<file path="src/rtl/cpu_pkg.sv">
// Shared definitions for the 8-bit accumulator CPU core.
//   DEF_ADDR_W / DEF_DATA_W : default address and word widths
//   OP_CLA .. OP_BAN        : opcode values carried in ir[7:4]
//   state_t                 : control FSM encoding (ST_FETCH, ST_EXEC, ST_HALT)
package cpu_pkg;

   localparam int DEF_ADDR_W = 4;
   localparam int DEF_DATA_W = 8;
   localparam int OP_W       = 4;

   localparam logic [OP_W-1:0] OP_CLA = 4'h0;
   localparam logic [OP_W-1:0] OP_COM = 4'h1;
   localparam logic [OP_W-1:0] OP_SHR = 4'h2;
   localparam logic [OP_W-1:0] OP_CSL = 4'h3;
   localparam logic [OP_W-1:0] OP_STP = 4'h4;
   localparam logic [OP_W-1:0] OP_ADD = 4'h5;
   localparam logic [OP_W-1:0] OP_STA = 4'h6;
   localparam logic [OP_W-1:0] OP_LDA = 4'h7;
   localparam logic [OP_W-1:0] OP_JMP = 4'h8;
   localparam logic [OP_W-1:0] OP_BAN = 4'h9;

   typedef enum logic [1:0] {
      ST_FETCH = 2'd0,
      ST_EXEC  = 2'd1,
      ST_HALT  = 2'd2
   } state_t;

endpackage

</file>
<file path="src/rtl/cpu_alu.sv">
// Combinational accumulator update for one EXEC cycle.
//   op       : opcode field of the current instruction
//   acc      : current accumulator
//   operand  : RAM word at the operand address (used by ADD and LDA)
//   acc_next : accumulator value to register at the end of EXEC
// Opcodes that do not touch the accumulator pass it through unchanged.
module cpu_alu
   import cpu_pkg::*;
#(
   parameter int DATA_W = DEF_DATA_W
) (
   input  logic [OP_W-1:0]   op,
   input  logic [DATA_W-1:0] acc,
   input  logic [DATA_W-1:0] operand,
   output logic [DATA_W-1:0] acc_next
);

   always_comb begin
      acc_next = acc;
      case (op)
         OP_CLA:  acc_next = '0;
         OP_COM:  acc_next = ~acc;
         OP_SHR:  acc_next = {acc[DATA_W-1], acc[DATA_W-1:1]};
         OP_CSL:  acc_next = {acc[DATA_W-2:0], acc[DATA_W-1]};
         OP_ADD:  acc_next = acc + operand;
         OP_LDA:  acc_next = operand;
         default: acc_next = acc;
      endcase
   end

endmodule

</file>
<file path="src/rtl/cpu_control_unit.sv">
// Multi-cycle control/datapath core of the 8-bit accumulator CPU.
// Holds PC, IR and ACC and drives a 16x8 RAM with two combinational read
// ports; one instruction completes every FETCH+EXEC pair until STP.
//   clk, rst   : system clock, asynchronous active-high reset
//   step       : (SINGLE_STEP_EN only) FETCH waits for step=1
//   mdr_ins    : RAM word at addr_ins
//   mdr_data   : RAM word at addr_data
//   addr_ins   : instruction address (= pc)
//   addr_data  : operand address (= ir[3:0])
//   data_out   : RAM write data (= acc)
//   ram_we     : RAM write enable, sampled by the RAM on negedge clk
//   pc, acc    : program counter, accumulator
//   halted     : set once STP has executed
// Build option: define SINGLE_STEP_EN to add the step input.
//
// state    | meaning
// ST_FETCH | ir <= mdr_ins (waits for step when single-stepping)
// ST_EXEC  | execute ir: update acc/pc, STA drives ram_we this cycle
// ST_HALT  | STP executed; everything frozen until rst
module cpu_control_unit
   import cpu_pkg::*;
#(
   parameter int                ADDR_W   = DEF_ADDR_W,
   parameter int                DATA_W   = DEF_DATA_W,
   parameter logic [ADDR_W-1:0] RESET_PC = '0
) (
   input  logic              clk,
   input  logic              rst,
`ifdef SINGLE_STEP_EN
   input  logic              step,
`endif
   input  logic [DATA_W-1:0] mdr_ins,
   input  logic [DATA_W-1:0] mdr_data,
   output logic [ADDR_W-1:0] addr_ins,
   output logic [ADDR_W-1:0] addr_data,
   output logic [DATA_W-1:0] data_out,
   output logic              ram_we,
   output logic [ADDR_W-1:0] pc,
   output logic [DATA_W-1:0] acc,
   output logic              halted
);

   state_t            state;
   logic [DATA_W-1:0] ir;
   logic [DATA_W-1:0] acc_next;
   logic [OP_W-1:0]   op;
   logic [ADDR_W-1:0] x;
   logic              fetch_go;

   assign op = ir[DATA_W-1 -: OP_W];
   assign x  = ir[ADDR_W-1:0];

`ifdef SINGLE_STEP_EN
   assign fetch_go = step;
`else
   assign fetch_go = 1'b1;
`endif

   assign addr_ins  = pc;
   assign addr_data = x;
   assign data_out  = acc;
   // Decoded from registers only, so it is settled well before the RAM's
   // negedge sample and drops as soon as rst clears state.
   assign ram_we = (state == ST_EXEC) && (op == OP_STA);

   cpu_alu #(.DATA_W(DATA_W)) u_alu (
      .op       (op),
      .acc      (acc),
      .operand  (mdr_data),
      .acc_next (acc_next)
   );

   always_ff @(posedge clk or posedge rst) begin
      if (rst) begin
         state  <= ST_FETCH;
         pc     <= RESET_PC;
         ir     <= '0;
         acc    <= '0;
         halted <= 1'b0;
      end else begin
         case (state)
            ST_FETCH: begin
               if (fetch_go) begin
                  ir    <= mdr_ins;
                  state <= ST_EXEC;
               end
            end
            ST_EXEC: begin
               acc   <= acc_next;
               state <= ST_FETCH;
               case (op)
                  OP_STP: begin
                     halted <= 1'b1;
                     state  <= ST_HALT;
                  end
                  OP_JMP:  pc <= x;
                  // pc still holds the BAN address here, so the offset is relative to it
                  OP_BAN:  pc <= acc[DATA_W-1] ? pc + x : pc + ADDR_W'(1);
                  default: pc <= pc + ADDR_W'(1);
               endcase
            end
            ST_HALT: state <= ST_HALT;
            default: state <= ST_FETCH;
         endcase
      end
   end

endmodule

</file>
<file path="config.mk">
export PLATFORM = ihp-sg13g2
export DESIGN_NAME = cpu_control_unit
export DESIGN_NICKNAME = d
export VERILOG_FILES = /design/src/rtl/cpu_pkg.sv /design/src/rtl/cpu_alu.sv /design/src/rtl/cpu_control_unit.sv
export SDC_FILE = /design/constraint.sdc
export NUM_CORES = 1
export LEC_CHECK = 0
export BUFFER_PORTS_ARGS = -buffer_cell sg13g2_buf_2
export CORE_MARGIN = 22
export CORE_UTILIZATION = 50
export DETAILED_ROUTE_END_ITERATION = 8
export GPL_TIMING_DRIVEN = 0
export MAX_ROUTING_LAYER = Metal4
export PLACE_DENSITY = 0.74
export SYNTH_ARGS = -nofsm -noshare
export SYNTH_HDL_FRONTEND = slang
export SYNTH_SLANG_ARGS = --single-unit
</file>
<file path="constraint.sdc">
create_clock -name clk -period 1.3 [get_ports clk]
set_input_delay 0.065 -clock clk [delete_from_list [all_inputs] [get_ports clk]]
set_output_delay 0.065 -clock clk [all_outputs]
set_load 0.005 [all_outputs]
</file>
# ---- Word level (Yosys, flattened, before mapping)
# Cells that the tools add are included.
dict set report classes {
  n_addsub 3
  eq_ne 11
  mux 5
  bitwise_logic 3
  reduce_logical 9
}
# operator n
set op_table {}
lappend op_table {{8-bit case mux with 6 select lines} 1}
lappend op_table {{4-bit by 3-bit equality test with 1-bit output (second input constant)} 4}
lappend op_table {{4-bit case mux with 3 select lines} 1}
lappend op_table {{8-bit adder} 1}
lappend op_table {{4-bit by 2-bit equality test with 1-bit output (second input constant)} 2}
lappend op_table {{4-bit equality test (second input constant)} 2}
lappend op_table {{8-bit inverter} 1}
lappend op_table {{2-bit case mux with 3 select lines} 1}
lappend op_table {{2-bit AND reduction} 3}
lappend op_table {{6-bit nonzero test} 1}
lappend op_table {{5-bit nonzero test} 1}
lappend op_table {{4-bit by 1-bit adder with 4-bit output (second input constant)} 1}
lappend op_table {{4-bit adder} 1}
lappend op_table {{4-bit by 1-bit equality test with 1-bit output (second input constant)} 1}
lappend op_table {{4-bit zero test} 1}
lappend op_table {{4-bit 2-to-1 mux} 1}
lappend op_table {{3-bit AND reduction} 1}
lappend op_table {{2-bit by 1-bit equality test with 1-bit output (second input constant)} 1}
lappend op_table {{2-bit equality test (second input constant)} 1}
lappend op_table {{2-bit zero test} 1}
lappend op_table {{2-bit 2-to-1 mux} 1}
lappend op_table {{1-bit inverter} 2}
lappend op_table {{1-bit logical AND} 1}
dict set report word_totals {
  ff_bits 23
  input_bits 18
  out_inout_bits 30
  elab_cells 37
}

# ---- Depth between registers and ports, before layout
dict set report logic_depth {
  depth_word 3
  ltp_mapped 8
  depth_no_buf 7
}

# ---- Cells and area by module
# From an unflattened synthesis, not the netlist that was laid out.
dict set report unflattened {
  hier_cells 275
  hier_area_um2 3770.1
}
# module instances cells_each area_per_inst_um2
set modules_own_cells {}
lappend modules_own_cells {cpu_control_unit 1 143 2393.2}
lappend modules_own_cells {cpu_alu 1 132 1377.0}

# ---- Worst setup path after synthesis
# No wires, ideal clock.
dict set report synth_timing {
  kind {reg-to-reg}
  from {reg acc[0]}
  to {reg acc[6]}
  arrival_ns 1.104
  slack_ns 0.065
  stages_incl_launch_ff 8
  path_cell_list {dfrbpq_1 nand2_2 o21ai_1 nand3_1 a221oi_1 xnor2_1 a21o_1 a22oi_1}
}
dict set report synth_between {
  elab_chain_cells 2
}
# element line_no
set synth_lines {}
lappend synth_lines {{start, declared} cpu_control_unit.sv:39} ;# output logic [DATA_W-1:0] acc,
lappend synth_lines {{start signal, assigned} cpu_control_unit.sv:89} ;# acc <= acc_next;
lappend synth_lines {{8-bit adder} cpu_alu.sv:25} ;# OP_ADD: acc_next = acc + operand;
lappend synth_lines {{8-bit case mux with 6 select lines} cpu_alu.sv:20} ;# case (op)
# Every way passes these cells.
# A chain may end at the register's enable or synchronous reset.

# ---- Worst setup path after layout
dict set report layout_timing {
  from {reg ir[4]}
  to {reg pc[0], in the netlist addr_ins[0]}
}
dict set report layout_between {
  elab_chain_cells 3
  word_cells_on_any_way 6
  cone_classes {3 x eq/ne; 1 x mux; 1 x bitwise; 1 x reduce/logical}
}
# element line_no
set layout_lines {}
lappend layout_lines {{start, declared} cpu_control_unit.sv:44} ;# logic [DATA_W-1:0] ir;
lappend layout_lines {{start signal, assigned} cpu_control_unit.sv:84} ;# ir <= mdr_ins;
lappend layout_lines {{parallel branches: the longest is 3 deep, another holds 4-bit equality test} n/a}
lappend layout_lines {{end signal, assigned} cpu_control_unit.sv:98} ;# OP_BAN: pc <= acc[DATA_W-1] ? pc + x : pc + ADDR_W'(1);
lappend layout_lines {{end signal, assigned} cpu_control_unit.sv:99} ;# default: pc <= pc + ADDR_W'(1);
lappend layout_lines {{end, declared} cpu_control_unit.sv:38} ;# output logic [ADDR_W-1:0] pc,
# Several ways; the timed one is not identified.

==> results.md <==
- Result of the run: finished, final reports clean
- Cell breakdown of the critical path: buf_2 -> nor2_1 -> a21o_1 -> buf_1 -> buf_1 -> nand2b_1 -> a21oi_1 -> a21oi_1
- First-pass detailed-route iteration total: 4
- Worst reg2reg path depth: 8
- Vias per inst: 6.01
- GRT Residual Overflow: 0
- Synthesized netlist net count: 276
- Time the worst path needs with I/O delays and setup: 1290 ps
- Area of the core: 6400 µm²
- Cell total after placement: 323
- Part of the Yosys area used for sequential elements: 34.2%
- Comb power frac: 53.2%
- Fraction of final layout cells sized beyond drive strength 1: 21.6%
- Sort of element at the start of the critical path: flop
- Total count of hold-check failures in the final report: 0
- XOR/XNOR Fraction of Synth Area: 3.53%
- Area growth syn-to-layout: 23.2%
- CP max stage cell: sg13g2_nor2_1
- Final Core Density: 63.4%
- Crit Path Class: reg2reg
- Remaining antenna violation count: 0
- Path category of the worst min-delay check: in2reg
- Die height: 125 µm
- Reg-to-reg startpoint: ir[4]
- Worst-path clk slew: 50 ps
- Number of vias in the routed layout: 2031
- Post-synthesis cell area: 3290 µm²
- Endpoint of the worst register-to-register path: addr_ins[0]
- Post-synthesis simple-gate area fraction: 25.2%
- I/O pin total: 48
- Fin nets: 357
- Least-Margin Pin Slew: 266 ps
- Highest attainable clock frequency: 775 MHz
- Switching part of the total power: 38.0%
- Initial Util: 51.4%
- CP Data Required Time: 1370 ps
- Multiplexer area fraction after synthesis: 3.86%
- Total Routed Length: 7640 µm
- Well tap count: 0
- Root buffer cell: sg13g2_buf_4
- Final-layout fill cell count: 370
- Final number of max-transition violations: 0
- Leakage: 166 nW
- Setup repair after global routing missed its margin: yes
- Last weighted congestion value of the routability-driven placer: 0.642
- Clock Skews: 4.43 ps
- CTS tree: done
- Data arrival time of the worst path: 1360 ps
- Aggregate negative setup slack: 0 ps
- Width of the chip: 125 µm
- Insertion delay to the later sink of the worst-skew pair: 190 ps
- Total number of placement rows: 21
- Critical-path maximum fanout: 8
- NetSw: 1.54 mW
- Wire length of the first global-routing pass: 11800 µm
- Cell-internal power: 2.51 mW
- Maximum clock path buffer count: 2
- Detail-routed net length per standard cell: 22.6 µm
- Power per cell area: 1000 nW/µm²
- Hold depth: 3
- Maximum resistive drop on vdd: 11.9 mV
- Worst slack at placement: -167 ps
- Starting DRC count in detailed routing: 148
- Fraction of the cycle the final worst path needs: 99.2%
- Per-instance average area after synthesis: 12.8 µm²
- Share of power burned in registers: 39.5%
- Ys Warns: 1
- Crit path largest cell delay: 220 ps
- Hold Path End: ir[5]
- DRC violation count after routing: 0
- Hpwl dp: 5890 µm
- Worst slew margin relative to its limit: 89.4%
- Port Buf Inserts: 47
- Via count of the first global-routing pass: 1981
- Floorplan die area: 15700 µm²
- Initial antenna violation count: 0
- Setup Viol. Count Final: 0
- Combinational family with the most area after synthesis: simple AND/OR/NAND/NOR gates
- Cts bufs inserted: 5
- All-Layer GR Usage: 9.16%
- Number of flip-flops and latches in the synthesized netlist: 23
- Number of maximum-capacitance constraint violations: 0
- Number of standard cells in the final layout excluding fillers: 338
- Number of distinct library cell variants in the gate-level netlist after synthesis: 27
- Max-fanout violation count: 0
- Count of mapped cells out of synthesis: 258
- Clock power share: 7.3%
- Largest net degree at the start of global routing: 9
- CP Capture Type: flop
- Final setup margin: 10.3 ps
- R2R Setup Slk: 10 ps
- Number of inserted diodes: 0
- Post-synthesis compound-gate area fraction: 24.6%
- Number of clock sinks seen by CTS: 23
- Number of H-tree levels: 2
- Hold wc startpoint: mdr_ins[5]
==> per-layer routing <==
| layer | routed length, µm | vias up | share of wire (%) | global-route usage [%] |
|---|---|---|---|---|
| Metal1 | - | 1066 | - | - |
| Metal2 | 4040 | 904 | 53 | 16.7 |
| Metal3 | 3300 | 61 | 43 | 10.3 |
| Metal4 | 297 | 0 | 3.9 | 0 |
| Metal5 | 0 | - | 0 | - |
==> logic make-up after synthesis <==
group / after synthesis
AND/OR/NAND/NOR: 97
AO/OA/AOI/OAI: 81
buffers and inverters: 42
flip-flops: 23
multiplexers: 7
XOR/XNOR: 8
==> sequential cells by signal, summed over array words and instances, names as in the netlist <==
signal	count
state	2
ir	8
addr_ins	4
acc	8
halted	1
==> metrics by stage <==
stage               power, mW  hold slack (ps)  area (µm²)
detailed placement       3.64              228        3850
CTS                      3.97             26.5        3960
global placement         3.51              225        3720
global route             4.34             23.3        4060
finish                   4.06             28.5        4060
floorplan                2.91              161        3290
==> power by group through the flow <==
stage          sequential [mW]  clock, mW  combinational, mW
3_5_place_dp              1.61          0               2.03
3_3_place_gp              1.66          0               1.85
4_1_cts                   1.60      0.300               2.07
6_report                  1.60      0.295               2.16
2_1_floorplan             1.60          0               1.31
5_1_grt                   1.63      0.322               2.39
==> synthesized netlist by cell type <==
cell type / number / area share (%)
sg13g2_o21ai_1: 40 / 11
sg13g2_nor2_1: 27 / 6.0
sg13g2_buf_1: 25 / 5.5
sg13g2_dfrbpq_1: 23 / 34
sg13g2_nand2_1: 20 / 4.4
sg13g2_a21oi_1: 18 / 5.0
sg13g2_inv_1: 15 / 2.5
sg13g2_a22oi_1: 11 / 3.6
sg13g2_nand3_1: 10 / 2.8
sg13g2_nand2b_1: 8 / 2.2
sg13g2_nor3_1: 8 / 2.2
sg13g2_a221oi_1: 7 / 3.1
sg13g2_mux2_1: 7 / 3.9
sg13g2_a21o_1: 5 / 1.9
sg13g2_nor2b_1: 5 / 1.4
sg13g2_xnor2_1: 5 / 2.2
sg13g2_or2_1: 4 / 1.1
sg13g2_and2_1: 3 / 0.83
sg13g2_nor4_1: 3 / 0.99
sg13g2_or3_1: 3 / 1.2
sg13g2_xor2_1: 3 / 1.3
sg13g2_buf_2: 2 / 0.55
sg13g2_or4_1: 2 / 0.88
sg13g2_nand2_2: 1 / 0.33
sg13g2_nand3b_1: 1 / 0.39
sg13g2_nand4_1: 1 / 0.33
sg13g2_nor2_2: 1 / 0.33
==> area by class of cell <==
cell class	count	area, µm²	share of cell area (%)
Clock buffer	5	72.6	1.79
Multi-Input combinational cell	193	1910	47.0
Timing Repair Buffer	74	655	16.1
Buffer	27	200	4.92
Sequential cell	23	1130	27.9
Clock inverter	1	5.44	0.134
Inverter	15	83.5	2.06
==> what timing repair did <==
| item | CTS | global route |
|---|---|---|
| gates resized for setup | 5 | 14 |
| gates cloned | 0 | 0 |
| pin swaps | 4 | 8 |
| setup endpoints to repair | 7 | 10 |
| hold buffers | 0 | 0 |
| setup buffers | 3 | 6 |
==> critical path, delay by kind of cell (launching register included) <==
family / cells / cell delay [ps]
AO/OA/AOI/OAI: 3 / 310
buffers and inverters: 3 / 370
flip-flops: 1 / 170
AND/OR/NAND/NOR: 2 / 330
==> worst max path at each step <==
stage                     cells past startpoint   start     endpoint  slack (ps)
after global routing                          9  acc[1]       acc[6]         -60
after floorplan                               7  acc[0]       acc[6]          60
after detailed placement                      8  acc[1]       acc[6]        -170
after CTS                                     8   ir[4]       acc[1]           6
final                                         8   ir[4]  addr_ins[0]          10
after global placement                        7  acc[0]       acc[6]         -90
==> placed cells by master, fill, tap and decap left out, types with 2 or more instances in the layout <==
cell type        instances
sg13g2_a221oi_1          7
sg13g2_nor3_1            8
sg13g2_and2_1            3
sg13g2_buf_1            45
sg13g2_a22oi_1          11
sg13g2_or3_1             3
sg13g2_or2_1             4
sg13g2_dfrbpq_2          3
sg13g2_nor2b_1           5
sg13g2_or4_1             2
sg13g2_mux2_1            7
sg13g2_nand2_1          18
sg13g2_nand3_1          10
sg13g2_xor2_1            3
sg13g2_xnor2_1           5
sg13g2_o21ai_1          40
sg13g2_nor2_1           24
sg13g2_nor2_2            4
sg13g2_nor4_1            3
sg13g2_buf_4             6
sg13g2_buf_2            54
sg13g2_a21o_1            5
sg13g2_dfrbpq_1         20
sg13g2_a21oi_1          18
sg13g2_nand2_2           3
sg13g2_nand2b_1          7
sg13g2_inv_1            15
(Power assumes the default switching activity.)
